`src/rtl/axis_pkg.sv`:
```
// Shared defaults, sizing helper and beat layout for the AXI-Stream FIFO.
package axis_pkg;

  // Default build of the FIFO: byte-wide stream, 16 beats, early warning at 12.
  localparam int AXIS_DATA_WIDTH = 8;
  localparam int AXIS_DEPTH      = 16;
  localparam int AXIS_AF_THRESH  = 12;

  // One stored beat at the default width; tlast sits above tdata so a beat
  // packs into a single (DATA_WIDTH+1)-bit storage word.
  typedef struct packed {
    logic                       tlast;
    logic [AXIS_DATA_WIDTH-1:0] tdata;
  } axis_beat_t;

  // Number of address bits needed for 'value' entries, never less than 1 so
  // a degenerate depth still yields a legal vector width.
  function automatic int clog2_min1(input int value);
    int bits;
    bits = 1;
    while ((1 << bits) < value) begin
      bits = bits + 1;
    end
    return bits;
  endfunction

  // Storage word width for a beat of the given data width.
  function automatic int beat_width(input int data_width);
    return data_width + 1;
  endfunction

endpackage

```
`src/rtl/axis_fifo_mem.sv`:
```
// Simple dual-port storage: synchronous write, asynchronous read.
// The asynchronous read lets the FIFO present its head beat in the same
// cycle the read pointer moves (first-word-fall-through).
module axis_fifo_mem
  import axis_pkg::*;
#(
  parameter int WIDTH  = beat_width(AXIS_DATA_WIDTH),
  parameter int DEPTH  = AXIS_DEPTH,
  parameter int ADDR_W = clog2_min1(DEPTH)
) (
  input  logic              clk,
  input  logic              we,
  input  logic [ADDR_W-1:0] waddr,
  input  logic [WIDTH-1:0]  wdata,
  input  logic [ADDR_W-1:0] raddr,
  output logic [WIDTH-1:0]  rdata
);

  // Contents are never reset; the FIFO pointers decide what is valid.
  logic [WIDTH-1:0] mem_reg [DEPTH];

  // Write port: one word per clock when enabled.
  always_ff @(posedge clk) begin
    if (we) begin
      mem_reg[waddr] <= wdata;
    end
  end

  // Read port is combinational from the current read address.
  assign rdata = mem_reg[raddr];

endmodule

```
`src/rtl/axis_fifo_param.sv`:
```
// Parametrised AXI-Stream FIFO with first-word-fall-through output,
// occupancy count and almost-full flag. TLAST is carried untouched.
module axis_fifo_param
  import axis_pkg::*;
#(
  parameter int DATA_WIDTH = AXIS_DATA_WIDTH,
  parameter int DEPTH      = AXIS_DEPTH,
  parameter int AF_THRESH  = AXIS_AF_THRESH
) (
  input  logic                    clk,
  input  logic                    reset,
  input  logic [DATA_WIDTH-1:0]   s_axis_tdata,
  input  logic                    s_axis_tlast,
  input  logic                    s_axis_tvalid,
  output logic                    s_axis_tready,
  output logic [DATA_WIDTH-1:0]   m_axis_tdata,
  output logic                    m_axis_tlast,
  output logic                    m_axis_tvalid,
  input  logic                    m_axis_tready,
  output logic [$clog2(DEPTH):0]  count,
  output logic                    almost_full
);

  localparam int PTR_W  = clog2_min1(DEPTH);
  localparam int CNT_W  = $clog2(DEPTH) + 1;
  localparam int BEAT_W = beat_width(DATA_WIDTH);

  localparam logic [CNT_W-1:0] CNT_ONE   = CNT_W'(1);
  localparam logic [CNT_W-1:0] CNT_ZERO  = '0;
  localparam logic [CNT_W-1:0] CNT_DEPTH = CNT_W'(DEPTH);
  localparam logic [CNT_W-1:0] CNT_AF    = CNT_W'(AF_THRESH);
  localparam logic [PTR_W-1:0] PTR_ONE   = PTR_W'(1);

  // Beat layout at this instance's data width.
  typedef struct packed {
    logic                  tlast;
    logic [DATA_WIDTH-1:0] tdata;
  } beat_t;

  logic [PTR_W-1:0] wr_ptr_reg, wr_ptr_next;
  logic [PTR_W-1:0] rd_ptr_reg, rd_ptr_next;
  logic [CNT_W-1:0] count_reg,  count_next;
  logic             s_ready_reg, s_ready_next;
  logic             m_valid_reg, m_valid_next;
  logic             af_reg,      af_next;

  logic             push;
  logic             pop;
  beat_t            wr_beat;
  beat_t            rd_beat;
  logic [BEAT_W-1:0] rd_word;

  // Handshakes use only registered ready/valid, so neither side's ready
  // depends combinationally on its own valid.
  assign push = s_axis_tvalid && s_ready_reg;
  assign pop  = m_valid_reg && m_axis_tready;

  assign wr_beat.tlast = s_axis_tlast;
  assign wr_beat.tdata = s_axis_tdata;

  axis_fifo_mem #(
    .WIDTH  (BEAT_W),
    .DEPTH  (DEPTH),
    .ADDR_W (PTR_W)
  ) u_mem (
    .clk   (clk),
    .we    (push),
    .waddr (wr_ptr_reg),
    .wdata (wr_beat),
    .raddr (rd_ptr_reg),
    .rdata (rd_word)
  );

  assign rd_beat = beat_t'(rd_word);

  // Next-state for pointers, occupancy and the registered flags. The flags
  // are computed from the post-update count so they are exact on every cycle.
  always_comb begin
    wr_ptr_next  = wr_ptr_reg;
    rd_ptr_next  = rd_ptr_reg;
    count_next   = count_reg;
    if (push) begin
      wr_ptr_next = wr_ptr_reg + PTR_ONE;
    end
    if (pop) begin
      rd_ptr_next = rd_ptr_reg + PTR_ONE;
    end
    unique case ({push, pop})
      2'b10:   count_next = count_reg + CNT_ONE;
      2'b01:   count_next = count_reg - CNT_ONE;
      default: count_next = count_reg;
    endcase
    s_ready_next = (count_next < CNT_DEPTH);
    m_valid_next = (count_next != CNT_ZERO);
    af_next      = (count_next >= CNT_AF);
  end

  // State registers; reset discards every stored beat and closes both ports.
  always_ff @(posedge clk) begin
    if (reset) begin
      wr_ptr_reg  <= '0;
      rd_ptr_reg  <= '0;
      count_reg   <= '0;
      s_ready_reg <= 1'b0;
      m_valid_reg <= 1'b0;
      af_reg      <= 1'b0;
    end else begin
      wr_ptr_reg  <= wr_ptr_next;
      rd_ptr_reg  <= rd_ptr_next;
      count_reg   <= count_next;
      s_ready_reg <= s_ready_next;
      m_valid_reg <= m_valid_next;
      af_reg      <= af_next;
    end
  end

  assign s_axis_tready = s_ready_reg;
  assign m_axis_tvalid = m_valid_reg;
  assign m_axis_tdata  = rd_beat.tdata;
  assign m_axis_tlast  = rd_beat.tlast;
  assign count         = count_reg;
  assign almost_full   = af_reg;

endmodule
```
`config.mk`:
```
export PLATFORM = asap7
export DESIGN_NAME = axis_fifo_param
export DESIGN_NICKNAME = d
export VERILOG_FILES = /design/src/rtl/axis_pkg.sv /design/src/rtl/axis_fifo_mem.sv /design/src/rtl/axis_fifo_param.sv
export SDC_FILE = /design/constraint.sdc
export NUM_CORES = 1
export LEC_CHECK = 0
export ABC_AREA = 1
export BUFFER_PORTS_ARGS = -buffer_cell BUFx2_ASAP7_75t_R
export CORE_MARGIN = 1
export CORE_UTILIZATION = 60
export CORNER = BC
export DETAILED_ROUTE_END_ITERATION = 16
export GPL_ROUTABILITY_DRIVEN = 0
export HOLD_SLACK_MARGIN = 15.0
export PLACE_DENSITY = 0.8
export SYNTH_ARGS = -nofsm -noshare
export SYNTH_HDL_FRONTEND = slang
export SYNTH_SLANG_ARGS = --single-unit
```
`constraint.sdc`:
```
# times in ps, capacitances in fF
create_clock -name clk -period 640 [get_ports clk]
set_clock_uncertainty 10 [all_clocks]
set_input_delay 192 -clock clk [delete_from_list [all_inputs] [get_ports clk]]
set_output_delay 192 -clock clk [all_outputs]
set_load 2 [all_outputs]
```
* Yosys cells after proc, flatten, opt, wreduce, memory -nomap -nowiden
Memories as Yosys holds them, arrays and structs flattened. A register that Yosys moved wholly into a read port is not among the register bits. Cells that the tools add are included.
Storage, ports and cells: register bits 16, RAM bits 144, input port bits 13, output and inout bits 17, word-level logic and storage cells 23, memories kept 1
Memories:
- u_mem.mem_reg | words 16, width 9, rd ports 1, clocked after memory_dff 1, wr ports 1, RTL line axis_fifo_mem.sv:20 | logic [WIDTH-1:0] mem_reg [DEPTH];
Operators by class: $add $sub $neg 4, magnitude comparators 2, equal/unequal tests 2, mux-type cells 5, reduce and logical (&&, ||, !) cells 3
Operator list (count):
- 5-bit one-hot mux with 2 select lines | 1
- 4-bit by 1-bit adder with 4-bit output, second input constant | 2
- 4-bit two-way mux | 2
- 5-bit by 1-bit adder with 5-bit output, second input constant | 1
- 5-bit by 4-bit >= comparator with 1-bit output, second input constant | 1
- 5-bit less-than comparator, second input constant | 1
- 5-bit nonzero test | 1
- 5-bit by 1-bit subtractor with 5-bit output, second input constant | 1
- 2-bit by 1-bit equality test with 1-bit output, second input constant | 1
- 2-bit equality test, second input constant | 1
- 1-bit logical AND | 2
- 1-bit two-way mux | 2

* Logic depth before layout (Yosys ltp)
Gate-level depths: netlist of the first run.
word-level depth 4, depth in mapped cells 10, gate-level depth less buffers 10

* Cells and area by module
A second synthesis of the first run with hierarchy kept.
Second synthesis, totals: cell total of the unflattened synthesis 888, area, all modules 118.477 µm²
By module, submodules not included:
- axis_fifo_mem | instances 1, cells an instance 783, area an instance 105.661 µm², seq. area each 41.990 µm²
- axis_fifo_param | instances 1, cells an instance 105, area an instance 12.816 µm², seq. area each 4.666 µm²

* Worst setup path after synthesis of the first run
Ideal clock, no wire load.
path type in2reg, from input s_axis_tvalid, to register m_valid_reg, in the netlist m_axis_tvalid, library setup time 13.1 ps, arrival time 361.8 ps, data required time 616.9 ps, slack 255.1 ps, stages on the path 10, buffers on the path 0, cells stage by stage INVx3 -> NOR2x2 -> NOR2x2 -> FAx1 -> INVx1 -> NAND3x1 -> OAI21x1 -> NOR2x1 -> OAI21x1 -> NAND3x1
On the way: word-level cells in the longest chain between the ends 4, elaborated cells on any way between the ends 5, classes of those cells 2 x eq/ne; 1 x mux; 2 x reduce/logical
Ends and longest elaborated chain:
- start: declaration | RTL line axis_fifo_param.sv:14 | input logic s_axis_tvalid,
- 1-bit logical AND * | RTL line axis_fifo_param.sv:55 | assign push = s_axis_tvalid && s_ready_reg;
- 2-bit by 1-bit equality test with 1-bit output or 2-bit equality test (tied branches) | RTL line axis_fifo_param.sv:88 | unique case ({push, pop})
- 5-bit one-hot mux with 2 select lines * | RTL line axis_fifo_param.sv:88
- 5-bit nonzero test * | RTL line axis_fifo_param.sv:94 | m_valid_next = (count_next != CNT_ZERO);
- end signal: assignment | RTL line axis_fifo_param.sv:112 | m_valid_reg <= m_valid_next;
- end: declaration | RTL line axis_fifo_param.sv:44 | logic m_valid_reg, m_valid_next;
Mark *: on every way between the ends. The rest lies on a longest branch, timed or not. A chain may end at the register's enable or synchronous reset.

==> run_results.csv, run 1 <==
group,metric,value,unit
pwr,leakage,81.45,nW
timing,drv_slew,0,
route,dr.pass1.iters,4,
floorplan,die_w,15.63,um
synth,yosys_most_used_dff,"DFFHQNx1",
route,vias,7302,
route,totalWireLength,2.166,mm
critical_path,crit_chain,"INVx2 -> AO21x1 -> AO21x1 -> AND2x2 -> AO21x1 -> OAI21x1 -> BUFx2",
global_route,grt_pass1_wl,3.443,mm
synth,yosysMostFrequentCell,"DFFHQNx1",
synth,avgSynthCellArea,0.1338,um2
floorplan,fp.coreArea,183.0,um2
clocking,cts_hold_buffers,0,
clocking,cts_resized,0,
layout,largest_register_ffs,144,
synth,ys_seq_area_frac,0.4290,
layout,multi_input_area,57.37,um2
critical_path,crit_path_frequent_cell,"AO21x1",
route,wire_per_inst,2.299,um
synth,synthesis.area,111.5,um2
clocking,cts_tree,"built",
layout,nets,843,
pwr,ir_drop,4.413,mV
layout,drive_gt1_frac,0.3017,
timing,period_minus_slack,493.3,ps
critical_path,cp.buffers_inverters,2,
synth,syn-num-nets,847,
critical_path,path_class,"register to output pin",
global_route,grt.total_usage,0.1110,
timing,setup_viol,0,
floorplan,num_io_pins,30,
synth,async_flop_share,0,
synth,ys_warn_count,1,
synth,yosysTopAreaCellShare,0.4290,
synth,synth.largest_area_cell,"DFFHQNx1",
timing,fin_setup_tns,0,ps
route,viasPerCell,7.752,
layout,fillerInstances,903,
floorplan,die_h,15.63,um
route,ant_nets,0,
critical_path,critPathSlowestCell,"INVx2",
timing,slew_headroom,0.4413,
synth,synth-seq-cells,164,
placed_design,hpwl,1.329,mm
critical_path,cpLargestDelayFamily,"buffers and inverters",
critical_path,critPathRequiredTime,438,ps
synth,netlist_instances,833,
critical_path,start_kind,"register",
timing,rsz0062_at_grt,"no",
clocking,cts_root_buffer,"BUFx4",
route,initialDrtViolationCount,145,
clocking,h-tree-depth,4,
timing,worst_pin_slew,178.8,ps
floorplan,rows,50,
clocking,clk_pin_slew,13,ps
placed_design,io_buffers,29,
synth,synthTopCellsByCount,"164 x DFFHQNx1, 154 x NAND2x1, 153 x AO21x1",
route,drc_errors,0,
pwr,p_per_area,10560,nW/um2
min_path,hold_class,"register to register",
floorplan,initial_utilization,0.6092,
timing,hold_viol_final,0,
global_route,grt_pass1_vias,6851,
floorplan,dieArea,244.3,um2
synth,yosys-top-cells-area,"DFFHQNx1 43%, OA21x2 13%, NAND2x1 12%",
layout,register_area,47.82,um2
clocking,postCtsSetupBuffers,0,
job,maxCapViolations,0,
clocking,cts_buffer_depth,2,
global_route,overflow,0,
critical_path,setup.worst_path.end_class,"output pin",
outcome,status,"finished clean",
critical_path,critical_path_arrival,291,ps
layout,antennaDiodeCount,0,
clocking,clk_latency,62,ps
global_route,grt_max_degree,69,
synth,synth.distinct_cells,25,
critical_path,slowest_delay,64,ps
timing,fin_crit_sh,0.7707,
layout,area_growth,6.671,%
timing,holdWs,34.54,ps
clocking,cts_sinks,164,
critical_path,worstPathMaxFanout,64,
clocking,cts_buffers,17,
timing,fmax,2.027,GHz
pwr,total_power,1.256,mW
[through the flow]
stage / cell area, um2 / instances / util / setup WS, ps
final: 118.9 / 942 / 0.6498 / 146.7
after global routing: 118.9 / 942 / 0.6498 / 136.1
after CTS: 118.9 / 942 / 0.6498 / 148.6
after detailed placement: 111.8 / 910 / 0.6112 / 218.1
after global placement: 111.8 / 910 / 0.6112 / 216.6
after floorplan: 111.5 / 833 / - / 255.1
[cell families (layout without fill, tap and decap cells)]
kind of cell | Yosys count | after routing | synth area share
adders and majority gates | 1 | 1 | 0.001831
DFF | 164 | 164 | 0.4290
and+or+nand+nor | 232 | 232 | 0.2014
buffers and inverters | 83 | 92 | 0.05625
xor gates and xnor gates | 1 | 1 | 0.001439
AOI/OAI and AO/OA | 352 | 352 | 0.3100
[worst min-delay path, stage by stage (launching register included)]
cell and delay [ps]:
DFFHQNx1 38, NAND2x1 7, OA21x2 12
[placed cells by master, fill, tap and decap left out, drive strengths merged]
master and count:
AO21 153, AND2 11, OA21 146, INV 34, AND3 16, NAND2 174, BUF 57, AOI21 26
NAND3 6, CKINVDC 1, AOI221 1, OAI21 26, NOR2 23, XOR2 1, DFFHQN 164, NOR3 1
FA 1, OR4 1
[power by group]
part	switching [mW]	total [mW]	internal, mW
Clock	0.163	0.447	0.284
Sequential	0.0324	0.494	0.461
Combinational	0.164	0.315	0.151
Total	0.359	1.26	0.896
[routing by layer]
metal	part of all wire	routed length, um	global-route usage	vias up
M7	0	0	0	-
M6	0	0	0	0
M5	0.019	42	0.02779	0
M4	0.096	207	0.02753	42
M3	0.51	1113	0.2357	394
M2	0.37	803	0.2472	4070
M1	-	-	-	2796
[final timing paths]
| path | startpoint | to | slack, ps | cells past startpoint |
|---|---|---|---|---|
| setup / recovery | register | m_axis_tdata[0] | 147 | 7 |
| hold / removal | u_mem.mem_reg[3][2] | u_mem.mem_reg[3][2] | 35 | 2 |
| setup reg to reg | m_axis_tvalid | m_axis_tvalid | 377 | 10 |
| hold reg to reg | u_mem.mem_reg[3][2] | u_mem.mem_reg[3][2] | 35 | 2 |
[cell type report]
cell class | count | area share
multi-input combinational | 586 | 0.4825
sequential | 164 | 0.4022
clock buffer | 25 | 0.05162
tap | 100 | 0.02452
timing repair buffer | 32 | 0.01999
inverter | 28 | 0.01140
clock inverter | 7 | 0.007725
Power figures use the tool's default switching activity.
==> inputs of run 2 (changes only) <==
Settings changed: CORE_UTILIZATION 60 to 56, PLACE_DENSITY 0.8 to 0.78.
Clock period 640 ps to 400 ps, I/O delays scaled along.
==> run_results.csv, run 2 (same netlist as run 1, synthesis figures left out) <==
group,metric,value,unit
pwr,p_per_area,16980,nW/um2
clocking,cts_buffers,17,
floorplan,die_w,16.11,um
pwr,ir_drop,5.753,mV
global_route,grt_pass1_vias,6889,
critical_path,worstPathMaxFanout,55,
timing,hold_viol_final,0,
floorplan,num_io_pins,30,
route,totalWireLength,2.133,mm
timing,period_minus_slack,393.3,ps
critical_path,crit_chain,"INVx3 -> BUFx16f -> AO21x1 -> AO21x1 -> AND2x2 -> AO21x1 -> OAI21x1 -> BUFx2",
floorplan,initial_utilization,0.5765,
floorplan,die_h,16.11,um
outcome,status,"finished clean",
min_path,hold_start,"u_mem.mem_reg[15][1]",
timing,slew_headroom,0.7128,
critical_path,critPathSlowestCell,"DFFHQNx1",
layout,drive_gt1_frac,0.3058,
layout,fillerInstances,945,
global_route,overflow,0,
min_path,whs_path_depth,2,
layout,nets,848,
route,wire_per_inst,2.248,um
timing,fmax,2.543,GHz
layout,largest_register_ffs,144,
critical_path,rrSetupSlack,141,ps
route,initialDrtViolationCount,169,
critical_path,slowest_delay,47,ps
placed_design,hpwl,1.342,mm
timing,drv_slew,0,
critical_path,crit_path_frequent_cell,"AO21x1",
clocking,cts_sinks,164,
clocking,cts_hold_buffers,0,
critical_path,cpLargestDelayFamily,"compound AO/OA/AOI/OAI gates",
placed_design,place_inst,916,
min_path,hold_class,"register to register",
clocking,cts_tree,"built",
clocking,h-tree-depth,4,
global_route,grt_pass1_wl,3.413,mm
critical_path,critPathRequiredTime,270,ps
global_route,grt.total_usage,0.1016,
clocking,cts_buffer_depth,2,
critical_path,reg2reg_depth,10,
floorplan,dieArea,259.5,um2
clocking,cts_root_buffer,"BUFx4",
route,dr.pass1.iters,4,
route,vias,7307,
layout,antennaDiodeCount,0,
layout,final_cell_mix,"164 x DFFHQNx1, 154 x NAND2x1, 153 x AO21x1",
critical_path,cp.buffers_inverters,3,
clocking,clk_pin_slew,13,ps
critical_path,timing.rr.start,"m_axis_tvalid",
route,drc_errors,0,
job,maxCapViolations,0,
timing,worst_pin_slew,91.90,ps
critical_path,r2r-end,"m_axis_tvalid",
floorplan,rows,51,
placed_design,io_buffers,29,
critical_path,setup.worst_path.end_class,"output pin",
pwr,leakage,82.56,nW
layout,area_growth,7.377,%
timing,rsz0062_at_grt,"no",
layout,final_common_cell,"DFFHQNx1",
critical_path,path_class,"register to output pin",
global_route,grt_max_degree,69,
clocking,clk_latency,62,ps
layout,final_cell_count_no_fill,949,
critical_path,start_kind,"register",
route,viasPerCell,7.700,
floorplan,fp.coreArea,193.3,um2
critical_path,critical_path_arrival,263,ps
min_path,whs_endpoint,"u_mem.mem_reg[15][1]",
timing,setup_viol,0,
timing,fin_crit_sh,0.9832,
timing,fin_setup_tns,0,ps
route,ant_nets,0,
-- run 2: cell types whose count changed in the layout (fill, tap and decap cells not counted), sizes merged --
cell / previous run / this run
BUF: 57 / 65
INV: 34 / 32
CKINVDC: 1 / 0
-- run 2: final cells by class --
type,instances,area (um2),share of cell area
clock buffer,28,6.678,0.05579
clock inverter,4,0.3499,0.002924
inverter,28,1.385,0.01157
multi-input combinational,586,57.37,0.4794
sequential,164,47.82,0.3996
tap,102,2.974,0.02485
timing repair buffer,37,3.106,0.02595
-- run 2: layer usage --
layer	up-vias	wire, um	global-route usage
M5	0	32	0.02039
M2	4086	837	0.2367
M1	2806	-	-
M3	379	1088	0.2117
M6	0	0	0
M4	36	175	0.02415
M7	-	0	0
-- run 2: metrics by stage --
step                total power [mW]  setup slack [ps]  area [um2]  utilization  hold WS [ps]
floorplan                      1.240             87.14       111.5            -         33.30
global placement               1.307             63.47       112.4       0.5812         34.10
detailed placement             1.314             55.05       112.4       0.5812         34.04
CTS                            2.031             4.042       119.4       0.6176         34.70
global route                   2.080             1.129       119.7       0.6191         35.84
finish                         2.032             6.727       119.7       0.6191         34.84
-- run 2: repair_timing --
action                     4_1_cts  5_1_grt
setup endpoints to repair        0        8
setup buffers                    0        1
resized for setup                0        5
-- run 2: how the worst max path moves through the flow --
| stage | from | slack, ps | cells past startpoint | endpoint |
|---|---|---|---|---|
| after floorplan | s_axis_tvalid | 87 | 10 | m_axis_tvalid |
| final | register | 7 | 8 | m_axis_tlast |
| after global routing | register | 1 | 8 | m_axis_tdata[7] |
| after detailed placement | s_axis_tvalid | 55 | 11 | m_axis_tvalid |
| after CTS | register | 4 | 8 | m_axis_tlast |
| after global placement | s_axis_tvalid | 63 | 11 | m_axis_tvalid |
-- run 2: report_power, final --
part | internal, mW | switching (mW) | total (mW)
logic | 0.246 | 0.262 | 0.508
registers | 0.738 | 0.0525 | 0.791
clock network | 0.484 | 0.249 | 0.733
total | 1.47 | 0.564 | 2.03
-- run 2: worst reg2reg max path, stage by stage, from the launching register on --
cell	delay, ps
DFFHQNx1	46
INVx3	10
NAND2x2	17
NOR2x2	18
FAx1	34
INVx1	26
NAND3x1	28
OAI21x1	11
NOR2x1	14
OAI21x1	15
NAND3x1	20
